`config.mk`:
```
export PLATFORM = asap7
export DESIGN_NAME = ltc2308_scan_sampler
export DESIGN_NICKNAME = d
export VERILOG_FILES = /design/src/rtl/ltc2308_scan_sampler.sv
export SDC_FILE = /design/constraint.sdc
export NUM_CORES = 1
export LEC_CHECK = 0
export BUFFER_PORTS_ARGS = -buffer_cell BUFx4_ASAP7_75t_R
export CAP_MARGIN = 20
export CORE_ASPECT_RATIO = 1.2
export CORE_UTILIZATION = 60
export CORNER = BC
export DETAILED_ROUTE_END_ITERATION = 8
export PLACE_DENSITY = 0.81
export RECOVER_POWER = 50
export SLEW_MARGIN = 20
export SYNTH_ARGS = -nofsm -noshare
export SYNTH_HDL_FRONTEND = slang
export SYNTH_SLANG_ARGS = --single-unit
export TNS_END_PERCENT = 5
```
`constraint.sdc`:
```
# times in ps, capacitances in fF
create_clock -name clk -period 350 [get_ports clk]
set_input_delay 17.5 -clock clk [delete_from_list [all_inputs] [get_ports clk]]
set_output_delay 17.5 -clock clk [all_outputs]
set_load 2 [all_outputs]
```
`src/rtl/ltc2308_scan_sampler.sv`:
```
// ltc2308_scan_sampler
//   Round-robin scan front end for the LTC2308 8-channel 12-bit SPI ADC.
//   Every PERIOD clocks it starts a conversion, shifts the 6-bit config
//   for the current channel out on SDI while reading the 12-bit result
//   back on SDO, and packs the result into a 32-bit status/sample word.
//
// Ports
//   clk           system clock
//   reset         asynchronous, active-high reset
//   enable        scan enable (synchronous level)
//   adc_convst    ADC conversion start
//   adc_sck       SPI clock, idles low
//   adc_sdi       config word to the ADC, MSB first
//   adc_sdo       result from the ADC, MSB first
//   data_out      {toggle, overrun, ch[2:0], seq[14:0], code[11:0]}
//   sample_valid  one-cycle pulse when data_out updates
//   busy          high whenever the FSM is not IDLE
module ltc2308_scan_sampler #(
   parameter int CLK_DIV     = 2,
   parameter int CONV_CYCLES = 80,
   parameter int PERIOD      = 5000,
   parameter int NUM_CH      = 8
) (
   input  logic        clk,
   input  logic        reset,
   input  logic        enable,
   output logic        adc_convst,
   output logic        adc_sck,
   output logic        adc_sdi,
   input  logic        adc_sdo,
   output logic [31:0] data_out,
   output logic        sample_valid,
   output logic        busy
);

   localparam int PCW = $clog2(PERIOD + 1);
   localparam int CW  = $clog2(CONV_CYCLES + CLK_DIV + 2);

   typedef enum logic [2:0] {
      S_IDLE, S_CONVST, S_CONV, S_SHIFT, S_LATCH
   } state_t;

   state_t          state, state_n;
   logic [PCW-1:0]  pcnt;
   logic            tick;
   logic            enable_d;
   logic            fall;

   logic [CW-1:0]   cnt, cnt_n;
   logic [3:0]      bit_cnt, bit_cnt_n;
   logic [5:0]      cfg, cfg_n;
   logic [11:0]     result, result_n;
   logic [2:0]      ch, ch_n;
   logic [2:0]      prev_ch, prev_ch_n;
   logic            first_flag, first_flag_n;
   logic            dummy_pend, dummy_pend_n;
   logic [14:0]     seq, seq_n;
   logic            overrun, overrun_n;
   logic [31:0]     data_out_n;
   logic            sample_valid_n;
   logic            convst_n, sck_n, sdi_n;

   // Sample-rate timebase. Held at 0 while disabled so the first enabled
   // cycle ticks immediately.
   always_ff @(posedge clk or posedge reset) begin
      if (reset) begin
         pcnt     <= '0;
         enable_d <= 1'b0;
      end else begin
         enable_d <= enable;
         if (!enable)
            pcnt <= '0;
         else if (pcnt == '0)
            pcnt <= PCW'(PERIOD - 1);
         else
            pcnt <= pcnt - 1'b1;
      end
   end

   assign tick = enable && (pcnt == '0);
   assign fall = enable_d && !enable;
   assign busy = (state != S_IDLE);

   always_ff @(posedge clk or posedge reset) begin
      if (reset) begin
         state        <= S_IDLE;
         cnt          <= '0;
         bit_cnt      <= '0;
         cfg          <= '0;
         result       <= '0;
         ch           <= '0;
         prev_ch      <= '0;
         first_flag   <= 1'b1;
         dummy_pend   <= 1'b0;
         seq          <= '0;
         overrun      <= 1'b0;
         data_out     <= '0;
         sample_valid <= 1'b0;
         adc_convst   <= 1'b0;
         adc_sck      <= 1'b0;
         adc_sdi      <= 1'b0;
      end else begin
         state        <= state_n;
         cnt          <= cnt_n;
         bit_cnt      <= bit_cnt_n;
         cfg          <= cfg_n;
         result       <= result_n;
         ch           <= ch_n;
         prev_ch      <= prev_ch_n;
         first_flag   <= first_flag_n;
         dummy_pend   <= dummy_pend_n;
         seq          <= seq_n;
         overrun      <= overrun_n;
         data_out     <= data_out_n;
         sample_valid <= sample_valid_n;
         adc_convst   <= convst_n;
         adc_sck      <= sck_n;
         adc_sdi      <= sdi_n;
      end
   end

   always_comb begin
      state_n        = state;
      cnt_n          = cnt;
      bit_cnt_n      = bit_cnt;
      cfg_n          = cfg;
      result_n       = result;
      ch_n           = ch;
      prev_ch_n      = prev_ch;
      first_flag_n   = first_flag;
      dummy_pend_n   = dummy_pend;
      seq_n          = seq;
      overrun_n      = overrun;
      data_out_n     = data_out;
      sample_valid_n = 1'b0;
      convst_n       = adc_convst;
      sck_n          = adc_sck;
      sdi_n          = adc_sdi;

      // tick and fall can never coincide (tick needs enable high)
      if (fall)
         overrun_n = 1'b0;
      else if (tick && state != S_IDLE)
         overrun_n = 1'b1;

      // A disable mid-frame must not kill that frame's publish, so the
      // dummy request is parked until LATCH has used the current flag.
      if (fall) begin
         if (state == S_IDLE) first_flag_n = 1'b1;
         else                 dummy_pend_n = 1'b1;
      end

      case (state)
         S_IDLE: begin
            if (tick) begin
               state_n  = S_CONVST;
               cnt_n    = '0;
               convst_n = 1'b1;
               // single-ended, unipolar, awake; channel bits are O/S,S1,S0
               cfg_n    = {1'b1, ch[0], ch[2], ch[1], 1'b1, 1'b0};
            end
         end
         S_CONVST: begin
            if (cnt == CW'(1)) begin
               state_n  = S_CONV;
               cnt_n    = '0;
               convst_n = 1'b0;
            end else begin
               cnt_n = cnt + 1'b1;
            end
         end
         S_CONV: begin
            if (cnt == CW'(CONV_CYCLES - 1)) begin
               state_n   = S_SHIFT;
               cnt_n     = '0;
               bit_cnt_n = '0;
               sdi_n     = cfg[5];
            end else begin
               cnt_n = cnt + 1'b1;
            end
         end
         S_SHIFT: begin
            if (cnt == CW'(CLK_DIV - 1)) begin
               cnt_n = '0;
               if (!adc_sck) begin
                  sck_n    = 1'b1;
                  result_n = {result[10:0], adc_sdo};
               end else begin
                  // cfg is consumed as a zero-filling shifter, so SDI
                  // drops to 0 once all six bits have gone out
                  sck_n = 1'b0;
                  sdi_n = cfg[4];
                  cfg_n = {cfg[4:0], 1'b0};
                  if (bit_cnt == 4'd11)
                     state_n = S_LATCH;
                  else
                     bit_cnt_n = bit_cnt + 1'b1;
               end
            end else begin
               cnt_n = cnt + 1'b1;
            end
         end
         S_LATCH: begin
            state_n = S_IDLE;
            // the ADC pipelines its config: this result is prev_ch's
            if (!first_flag) begin
               data_out_n     = {~data_out[31], overrun, prev_ch, seq, result};
               sample_valid_n = 1'b1;
               seq_n          = seq + 1'b1;
            end
            first_flag_n = dummy_pend || fall;
            dummy_pend_n = 1'b0;
            prev_ch_n    = ch;
            ch_n         = (ch == 3'(NUM_CH - 1)) ? 3'd0 : ch + 3'd1;
         end
         default: state_n = S_IDLE;
      endcase
   end

endmodule

```
* Word-level counts from Yosys, hierarchy flattened
Cells that the tools add are included. Widths: inputs -> output; s select.
Storage, ports and cells: output and inout port bits 37, input bits 4, bits in registers 106
Operators by class: multiplexer cells 41, eq/ne operators 16, add/sub/neg operators 5, bitwise operators 3, reductions and logical operators 27
Operator list (count):
- $mux 13 | 2
- $mux 3 | 7
- $mux 7 | 3
- $pmux 7 s3 | 1
- $mux 6 | 3
- $mux 1 | 16
- $mux 4 | 4
- $add 15x1->15 const B | 1
- $ne 2x2->1 const B | 7
- $logic_not 13->1 | 1
- $sub 13x1->13 const B | 1
- $pmux 3 s4 | 1
- $pmux 6 s2 | 1
- $reduce_bool 2->1 | 6
- $reduce_and 2->1 | 5
- $pmux 4 s2 | 1
- $reduce_and 4->1 | 2
- $add 7x1->7 const B | 1
- $eq 7x1->1 const B | 1
- $eq 7x7->1 const B | 1
- $eq 3x2->1 const B | 2
- $eq 3x3->1 const B | 2
- $reduce_and 3->1 | 2
- $reduce_and 6->1 | 1
- other kinds (14) | 20

* Longest topological paths before layout
Gate-level depths: netlist of the first run.
depth in word-level cells 5, depth in mapped cells 8, depth with buffers taken out 5

* Worst setup path before layout of the first run
OpenSTA, ideal clock, no wires.
path kind register to register, start register seq[0], end register seq[14], data arrival time 243.0 ps, cell stages (with the launch flop) 7, setup time 14.7 ps, data required time 335.3 ps, path slack 92.4 ps, cell sequence DFFASRHQNx1 -> OR4x1 -> OR5x2 -> OR5x1 -> BUFx3 -> OR5x1 -> XOR2x2
On the way: word-level cells in the longest chain between the ends 1
RTL lines:
- start, declared | RTL line 57 | logic [14:0] seq, seq_n;
- start signal, assigned | RTL line 112 | seq <= seq_n;
- $add 15x1->15 | RTL line 209 | seq_n = seq + 1'b1;
No other way between the ends. A chain may end at the register's enable or synchronous reset.

* Worst setup path after layout of the first run
start register state[0], end register seq[14]
On the way: word-level cells in the longest chain between the ends 2
RTL lines:
- start, declared | RTL line 43 | state_t state, state_n;
- start signal, assigned | RTL line 103 | state <= state_n;
- $eq 3x3->1 | RTL line 153 | case (state)
- $reduce_and 2->1 (no source line)
No other way between the ends.

==> results.yml, run 1 <==
layout:
  antenna_cells: 0
  final_nets: 619
  layout-drive-gt1-share_pct: 29.5
  num-fill-cells: 592
  final_cells: 708
  final_cell_mix: "DFFASRHQNx1 (105), TIEHIx1 (105), INVx1 (58), OA21x2 (50), BUFx4 (49)"
  area_growth_pct: 16.7
timing:
  rsz0062_at_grt: "false"
  period_share_pct: 78.2
  hold_viol_final: 0
  slew_headroom_pct: 24.8
  clock.fmax_ghz: 3.65
  min_period_ps: 274
  final-setup-viol-count: 0
  tightest_slew_ps: 241
  fin_skew_ps: 4.11
  drv_slew: 0
  finalSetupTns_ps: 0
hold_path:
  hold_class: "input pin to flip-flop"
detailed_routing:
  firstDrtPassIters: 4
  dr_total_vias: 4622
  drt_iter0_markers: 127
  via_per_inst: 6.53
  ant_nets: 0
  route.detailed.drc: 0
  wl_um: 1130
  wl_per_cell_um: 1.59
grt:
  grt_pass1_wl_um: 1920
  grt_util_m4_pct: 1.48
  grt_use_m2_pct: 19.1
  grt_use_total_pct: 8.46
  top_usage_layer: "M2"
  grt_max_degree: 68
  use_m3_pct: 17.8
  first_global_vias: 4264
  grt_overflow: 0
floorplanning:
  row_count: 44
  chipHeight_um: 14.1
  die_area_um2: 171
  chipWidth_um: 12.1
  start_util_pct: 61.7
  core_region_area_um2: 119
  io_pins: 41
critical_path:
  crit_fanout: 9
  crit_path_frequent_cell: "OR5x1"
  crit_buf_inv: 0
  end_kind: "flip-flop"
  cpMaxStageDelayCell: "DFFASRHQNx1"
  startpoint_type: "flip-flop"
  slowest_delay_ps: 69
  cp.required_ps: 388
  worstPathArrival_ps: 311
  critPathKind: "flip-flop to flip-flop"
  path_cells: "NAND2x2 > OR5x2 > OR5x1 > OR5x1 > XOR2x2"
  crit_family: "simple AND/OR/NAND/NOR gates"
clock_tree:
  ctsResizeCount: 0
  clk_pin_slew_ps: 23
  cts_buffer_depth: 2
  root_buffer: "BUFx4"
  clock-sinks: 105
  clock_latency_ps: 51
  cts_tree: "built"
  htree_levels: 3
  numCtsBuffers: 9
synthesis:
  yosys.area.top_type: "DFFASRHQNx1"
  synth_area_leaders: "DFFASRHQNx1 (54%), OA21x2 (6.9%), NAND2x1 (4.9%)"
  async_reset_ff_share_pct: 100
  yosys_warnings: 1
  synthFlopType: "DFFASRHQNx1"
  ys_types: 33
  synth_area_per_cell_um2: 0.157
  synth-seq-cells: 105
  syn-cell-area_um2: 73.6
  syn_inst: 470
  yosysSeqAreaShare_pct: 54.1
  synth_top_area_share_pct: 54.1
place:
  routabilityCongestion: 0.530
  port_buffers: 40
  dp.cells: 686
  hpwl_um: 798
power:
  powerDensity_nw_per_um2: 15800
  peakVddDrop_mv: 5.44
  p_leak_nw: 42.9
  finalPower_mw: 1.35
flow_run:
  maxCapViolCount: 0
outcome:
  outcome: "finished, final reports clean"
## worst min-delay path, cell delays in order
cell and delay [ps]:
BUFx2 11, BUFx4 17, BUFx2 13, OA21x2 16
## through the flow
stage	cell area, um2	hold slack, ps	utilization [%]	worst slack, ps
final	85.9	8.82	72.0	76.2
after global routing	85.9	6.64	72.0	70.7
after CTS	86.0	7.57	72.1	78.0
after detailed placement	83.8	30.9	70.2	82.1
after global placement	83.8	30.8	70.2	85.7
after floorplan	78.1	7.53	-	58.3
## cell families after synthesis
logic type	synth area share [%]
simple gates	20.1
compound gates	15.8
xor+xnor	4.36
other cells	0.0594
buf+inv	5.55
flops	54.1
## state kept, by name, summed over array words and instances (netlist names)
name and count:
first_flag 1, cnt 7, state 3, adc_convst 1
sample_valid 1, result 12, cfg 5, bit_cnt 4
prev_ch 3, overrun 1, adc_sdi 1, seq 15
enable_d 1, pcnt 13, ch 3, adc_sck 1
data_out 32, dummy_pend 1
## synthesized netlist by cell type, types with 5 or more instances
master / count
AND2x2: 29
AND3x1: 11
AND4x1: 13
AO21x1: 19
AO32x1: 5
AOI21x1: 20
BUFx2: 17
DFFASRHQNx1: 105
INVx1: 59
NAND2x1: 41
NOR2x1: 15
OA21x2: 50
OAI21x1: 10
OR2x2: 7
OR3x1: 9
OR4x1: 10
XNOR2x2: 9
XOR2x2: 11
## area by class of cell
| class | instances | area [um2] | area share (%) |
|---|---|---|---|
| inverters | 59 | 2.60 | 3.02 |
| flip-flops and latches | 105 | 39.8 | 46.3 |
| clock inverters | 7 | 0.860 | 1.00 |
| tie cells | 105 | 4.59 | 5.35 |
| multi-input cells | 285 | 29.7 | 34.5 |
| clock buffers | 9 | 0.919 | 1.07 |
| repair buffers | 50 | 4.91 | 5.72 |
| well taps | 88 | 2.57 | 2.99 |
## routing by layer
metal	up-vias	wire, um
M2	2630	418
M1	1747	-
M4	34	70
M3	211	606
M5	0	29
M7	-	0
M6	0	0
## what timing repair did
action | in CTS | in global routing
endpoints found under the hold margin | 24 | 0
setup buffers | 0 | 0
hold buffers | 6 | 0
## report_power, final
group	total [mW]	internal [mW]	leakage, nW	switching, mW
Sequential	0.571	0.455	11.2	0.116
Combinational	0.542	0.260	30.6	0.282
Clock	0.241	0.0768	1.18	0.164
## path summary, 6_finish.rpt
| path | from | endpoint | slack, ps | cells after the start |
|---|---|---|---|---|
| max in group asynchronous | reset | sample_valid$_DFF_PP0_ | 142 | 4 |
| worst max register to register | state[0]$_DFFE_PP0P_ | seq[14]$_DFFE_PP0P_ | 76 | 5 |
| worst min-delay path | adc_sdo | result[0]$_DFFE_PP0P_ | 9 | 4 |
| min in group asynchronous | reset | data_out[30]$_DFFE_PP0P_ | 43 | 3 |
| worst min register to register | cfg[2]$_DFFE_PP0P_ | cfg[2]$_DFFE_PP0P_ | 39 | 1 |
| worst max-delay path | state[0]$_DFFE_PP0P_ | seq[14]$_DFFE_PP0P_ | 76 | 5 |
Note: power is estimated with default switching activity, not from simulation.
==> run 2, diff against run 1 <==
--- a/config.mk
+++ b/config.mk
@@ -5,13 +5,14 @@
 export SDC_FILE = /design/constraint.sdc
 export NUM_CORES = 1
 export LEC_CHECK = 0
+export ABC_AREA = 1
 export BUFFER_PORTS_ARGS = -buffer_cell BUFx4_ASAP7_75t_R
 export CAP_MARGIN = 20
 export CORE_ASPECT_RATIO = 1.2
-export CORE_UTILIZATION = 60
+export CORE_UTILIZATION = 55
 export CORNER = BC
 export DETAILED_ROUTE_END_ITERATION = 8
-export PLACE_DENSITY = 0.81
+export PLACE_DENSITY = 0.78
 export RECOVER_POWER = 50
 export SLEW_MARGIN = 20
 export SYNTH_ARGS = -nofsm -noshare
==> constraint.sdc (replaced) <==
# times in ps, capacitances in fF
create_clock -name clk -period 240 [get_ports clk]
set_input_delay 12 -clock clk [delete_from_list [all_inputs] [get_ports clk]]
set_output_delay 12 -clock clk [all_outputs]
set_load 2 [all_outputs]
==> run 2 against run 1 <==
  * Combinational power rose by 73%
  * Sequential power rose by 24%
  * Register-to-register slack got worse by 62 ps
  * Design area rose by 6.3%
  * Critical endpoint is now result[11]$_DFFE_PP0P_
  * Largest cell class unchanged
  * Total power rose by 46%
  * Critical path depth rose by 1
  * Count of clock-buffer cells in the layout rose by 2
  * Worst setup slack got worse by 62 ps
  * Highest routed layer unchanged
  * Via count rose by 0.80%
  * Critical path type unchanged
  * Synthesized area rose by 6.6%
==> results.yml, run 2 <==
synthesis:
  synth_compound_gate_area_share_pct: 14.7
  syn-cell-area_um2: 78.5
  synth.most_common_cell: "DFFASRHQNx1"
  synth-seq-cells: 105
  ys_types: 28
  yosys.area_share.simple_pct: 22.2
  synthXorXnorAreaFrac_pct: 4.50
  synth_area_per_cell_um2: 0.145
  synth_comb_area_leader: "simple AND/OR/NAND/NOR gates"
  synthTopCellsByCount: "DFFASRHQNx1 (105), INVx1 (101), NOR2x1 (82)"
  syn_inst: 542
  async_reset_ff_share_pct: 100
  yosys_warnings: 1
  yosys.area.top_type: "DFFASRHQNx1"
  yosysSeqAreaShare_pct: 50.7
  synth_area_leaders: "DFFASRHQNx1 (51%), NOR2x1 (9.1%), AO21x1 (6.6%)"
  synthFlopType: "DFFASRHQNx1"
  synthAdderAreaFrac_pct: 0
  synth_top_area_share_pct: 50.7
critical_path:
  end_kind: "flip-flop"
  crit_buf_inv: 0
  crit_path_frequent_cell: "AND2x2"
  path_cells: "AND2x2 > NAND2x1 > NOR2x1 > AND2x2 > NAND2x2 > OA21x2"
  cpMaxStageDelayCell: "DFFASRHQNx1"
  worstPathArrival_ps: 262
  startpoint_type: "flip-flop"
  crit_family: "simple AND/OR/NAND/NOR gates"
  critPathKind: "flip-flop to flip-flop"
  cp.required_ps: 277
  crit_fanout: 23
  slowest_delay_ps: 55
layout:
  top_register: "data_out"
  area_growth_pct: 16.4
  final_cell_mix: "DFFASRHQNx1 (105), TIEHIx1 (105), INVx1 (101), NOR2x1 (81), AO21x1 (59)"
  antenna_cells: 0
  num-fill-cells: 758
  final_nets: 702
  seqCellArea_um2: 39.8
  reg_top3: "data_out (32), seq (15), pcnt (13)"
  largest_reg_flops: 32
  multi_input_area_um2: 32.5
  fin_util_pct: 64.9
  layout-drive-gt1-share_pct: 19.1
timing:
  clock.fmax_ghz: 4.43
  slew_headroom_pct: 40.4
  holdWs_ps: 10.9
  tightest_slew_ps: 191
  rsz0062_at_grt: "false"
  hold_viol_final: 0
  final-setup-viol-count: 0
  drv_slew: 0
  period_share_pct: 94.1
  min_period_ps: 226
  finalSetupTns_ps: 0
  fin_skew_ps: 3.52
floorplanning:
  core_region_area_um2: 141
  chipHeight_um: 15.1
  io_pins: 41
  chipWidth_um: 12.9
  start_util_pct: 55.8
  row_count: 48
  die_area_um2: 195
power:
  peakVddDrop_mv: 7.36
  finalPower_mw: 1.98
  powerDensity_nw_per_um2: 21700
  p_leak_nw: 42.8
clock_tree:
  clk_pin_slew_ps: 22
  root_buffer: "BUFx4"
  numCtsBuffers: 9
  cts_tree: "built"
  clock_latency_ps: 50
  ctsResizeCount: 0
  clock-sinks: 105
  htree_levels: 3
  cts_buffer_depth: 2
flow_run:
  maxCapViolCount: 0
detailed_routing:
  drt_iter0_markers: 80
  wl_um: 1180
  dr_total_vias: 4659
  route.detailed.drc: 0
  wl_per_cell_um: 1.47
  firstDrtPassIters: 3
  via_per_inst: 5.84
  ant_nets: 0
grt:
  grt_max_degree: 59
  first_global_vias: 4598
  grt_pass1_wl_um: 2040
  grt_overflow: 0
  grt_use_total_pct: 7.91
outcome:
  outcome: "finished, final reports clean"
place:
  routabilityCongestion: 0.519
  hpwl_um: 893
  port_buffers: 40
hold_path:
  hold_class: "input pin to flip-flop"
[run 2: cell count changes after synthesis, sizes merged, moves of 12 or more]
cell  before  now
INV       59  104
AO21      19   60
OR3       13    0
OA21      50   14
NOR2      15   85
AND4      14    2
AND2      29   15
[run 2: logic make-up after synthesis]
logic type | Yosys count
simple gates | 180
buf+inv | 119
compound gates | 115
flops | 105
xor+xnor | 22
other cells | 1
[run 2: worst paths after layout]
| path | start | to | slack, ps | cells past startpoint |
|---|---|---|---|---|
| worst max-delay path | cnt[4]$_DFFE_PP0P_ | result[11]$_DFFE_PP0P_ | 14 | 6 |
| worst min-delay path | enable | pcnt[10]$_DFF_PP0_ | 11 | 5 |
| worst max register to register | cnt[4]$_DFFE_PP0P_ | result[11]$_DFFE_PP0P_ | 14 | 6 |
| worst min register to register | cfg[1]$_DFFE_PP0P_ | cfg[1]$_DFFE_PP0P_ | 40 | 1 |
| max in group asynchronous | reset | data_out[12]$_DFFE_PP0P_ | 84 | 5 |
| min in group asynchronous | reset | prev_ch[2]$_DFFE_PP0P_ | 24 | 4 |
[run 2: metal layers]
metal	track usage (%)	share of wire, %	wire length, um
M7	0	0	0
M6	0	0	0
M5	2.88	2.7	32
M4	1.86	6.4	75
M3	17.0	54	634
M2	16.9	37	433
[run 2: final cells by class]
class	count	share of cell area [%]
Tie cell	105	5.03
Timing Repair Buffer	56	5.99
Clock inverter	4	0.367
Multi-Input combinational cell	317	35.6
Clock buffer	11	1.28
Tap cell	96	3.07
Sequential cell	105	43.6
Inverter	104	5.09
[run 2: what timing repair did]
action | in CTS | in global routing
hold endpoints to repair | 37 | 0
setup buffers | 0 | 0
hold buffers | 7 | 0
[run 2: worst reg2reg max path, stage by stage (launching register included)]
cell         delay (ps)
DFFASRHQNx1          55
AND2x2               25
NAND2x1              15
NOR2x1               23
AND2x2               28
NAND2x2              35
OA21x2               31
[run 2: power by group]
part / leakage (nW) / internal [mW] / switching [mW]
sequential: 10.9 / 0.607 / 0.101
combinational: 30.8 / 0.369 / 0.566
clock: 1.13 / 0.125 / 0.214
total: 42.8 / 1.10 / 0.881
[run 2: per-stage QoR]
step | instance area (um2) | setup WS (ps) | instances
2_1_floorplan | 83.0 | 26.3 | 646
3_3_place_gp | 89.5 | 24.1 | 776
3_5_place_dp | 89.5 | 20.5 | 776
4_1_cts | 91.5 | 17.5 | 798
5_1_grt | 91.3 | 9.14 | 798
6_report | 91.3 | 14.1 | 798
==> run 3, diff against run 2 <==
--- a/config.mk
+++ b/config.mk
@@ -14,6 +14,7 @@
 export DETAILED_ROUTE_END_ITERATION = 8
 export PLACE_DENSITY = 0.78
 export RECOVER_POWER = 50
+export SETUP_SLACK_MARGIN = 50.0
 export SLEW_MARGIN = 20
 export SYNTH_ARGS = -nofsm -noshare
 export SYNTH_HDL_FRONTEND = slang
==> run 3 against run 2 <==
  * Clock skew rose by 0.71 ps
  * Design area increased by 8.2%
  * Clock power rose by 16%
  * Worst setup slack gained 29 ps
  * Critical endpoint is now data_out[30]$_DFFE_PP0P_
  * Largest power group unchanged
  * Highest routed layer unchanged
==> results.yml, run 3 (synthesis results as in run 2) <==
outcome:
  outcome: "finished, final reports clean"
grt:
  grt_use_total_pct: 8.88
  grt_pass1_wl_um: 2320
  grt_max_degree: 42
  grt_overflow: 0
  first_global_vias: 5119
clock_tree:
  cts_buffer_depth: 2
  cts_tree: "built"
  numCtsBuffers: 9
  clock-sinks: 105
  clock_latency_ps: 50
  clk_pin_slew_ps: 24
  htree_levels: 3
  root_buffer: "BUFx4"
timing:
  drv_slew: 0
  min_period_ps: 197
  tightest_slew_ps: 130
  fin_ws_ps: 43.2
  finalSetupTns_ps: 0
  rsz0062_at_grt: "true"
  holdWs_ps: 9.87
  fin_skew_ps: 4.23
  final-setup-viol-count: 0
  slew_headroom_pct: 59.3
  hold_viol_final: 0
  period_share_pct: 82.0
  clock.fmax_ghz: 5.08
hold_path:
  hold_depth: 5
  hp-start: "enable"
  hold_class: "input pin to flip-flop"
  min_to: "pcnt[3]$_DFF_PP0_"
layout:
  fin_util_pct: 70.3
  final_nets: 764
  area_growth_pct: 25.9
  num-fill-cells: 701
  largest_reg_flops: 32
  layout-drive-gt1-share_pct: 26.8
  top_register: "data_out"
  reg_top3: "data_out (32), seq (15), pcnt (13)"
  antenna_cells: 0
  final_cell_mix: "DFFASRHQNx1 (105), TIEHIx1 (105), INVx1 (99), NOR2x1 (81), AO21x1 (59)"
critical_path:
  r2r_slack_ps: 43
  path_cells: "AND2x2 > NAND2x2 > NOR2x2 > BUFx6f > BUFx12f > NAND2x2 > OA21x2"
  r2r-end: "data_out[30]$_DFFE_PP0P_"
  critPathKind: "flip-flop to flip-flop"
  crit_family: "simple AND/OR/NAND/NOR gates"
  r2r_cells: 7
  startpoint_type: "flip-flop"
  crit_fanout: 28
  worstPathArrival_ps: 234
  end_kind: "flip-flop"
  cpMaxStageDelayCell: "DFFASRHQNx1"
  crit_buf_inv: 2
  r2r_start: "state[1]$_DFFE_PP0P_"
  slowest_delay_ps: 57
  crit_path_frequent_cell: "NAND2x2"
  cp.required_ps: 278
detailed_routing:
  ant_nets: 0
  wl_um: 1350
  firstDrtPassIters: 4
  route.detailed.drc: 0
  dr_wl_m3_um: 748
  via_per_inst: 5.98
  drt_iter0_markers: 96
  m2Wirelength_um: 457
  wl_per_cell_um: 1.57
  dr_wl_m4_um: 122
  dr_total_vias: 5147
place:
  place_ws_ps: 22.1
  hpwl_um: 934
  routabilityCongestion: 0.518
  port_buffers: 40
floorplanning:
  die_area_um2: 195
  row_count: 48
  io_pins: 41
  chipHeight_um: 15.1
  start_util_pct: 55.8
  core_region_area_um2: 141
  chipWidth_um: 12.9
power:
  powerDensity_nw_per_um2: 23400
  peakVddDrop_mv: 7.96
  p_leak_nw: 50.6
flow_run:
  maxCapViolCount: 0
run 3: changes by cell type in the layout (fill, tap and decap cells not counted), sizes merged:
cell     change
BUF         +58
CKINVDC      +2
INV          -1
NAND2        +3
NOR2         +1
run 3: how the worst max path moves through the flow:
stage / end / start / depth (start not counted)
after detailed placement: result[11]$_DFFE_PP0P_ / cnt[4]$_DFFE_PP0P_ / 6
after floorplan: cnt[0]$_DFFE_PP0P_ / pcnt[0]$_DFF_PP0_ / 7
after global routing: data_out[15]$_DFFE_PP0P_ / state[1]$_DFFE_PP0P_ / 8
after CTS: data_out[30]$_DFFE_PP0P_ / state[1]$_DFFE_PP0P_ / 7
after global placement: result[11]$_DFFE_PP0P_ / cnt[4]$_DFFE_PP0P_ / 6
final: data_out[30]$_DFFE_PP0P_ / state[1]$_DFFE_PP0P_ / 7
run 3: tightest hold or removal path, delay by kind of cell:
kind / cells / cell delay [ps]
buf+inv: 3 / 41
compound gates: 2 / 19
run 3: report_power, final:
part / internal (mW) / leakage (nW) / switching (mW)
Clock: 0.156 / 1.49 / 0.237
Combinational: 0.547 / 38.2 / 0.676
Sequential: 0.607 / 10.9 / 0.0865
run 3: routing by layer:
metal	up-vias	share of wire [%]	GRT usage, %
M2	2854	34	19.3
M7	-	0	0
M5	0	1.6	1.86
M6	0	0	0
M1	1997	-	-
M3	270	55	19.8
M4	26	9.0	2.15
run 3: cell type report:
cell class | instances | area (um2) | share of cell area (%)
Sequential cell | 105 | 39.8 | 40.3
Multi-Input combinational cell | 321 | 33.7 | 34.1
Timing Repair Buffer | 114 | 11.0 | 11.1
Inverter | 104 | 4.68 | 4.74
Tie cell | 105 | 4.59 | 4.65
Tap cell | 96 | 2.80 | 2.83
Clock buffer | 11 | 1.33 | 1.34
Clock inverter | 5 | 0.948 | 0.959
run 3: repair_timing:
item	4_1_cts	5_1_grt
gates cloned	5	1
hold buffers	10	0
setup buffers	37	13
endpoints found under the setup margin	74	45
resized for setup	18	7
pin swaps	16	14
endpoints found under the hold margin	26	0
run 3: through the flow:
stage	area [um2]	power [mW]	std cells
global route	98.8	2.39	861
finish	98.8	2.31	861
floorplan	83.0	1.55	646
detailed placement	89.7	1.66	779
global placement	89.7	1.65	779
CTS	97.3	2.24	847
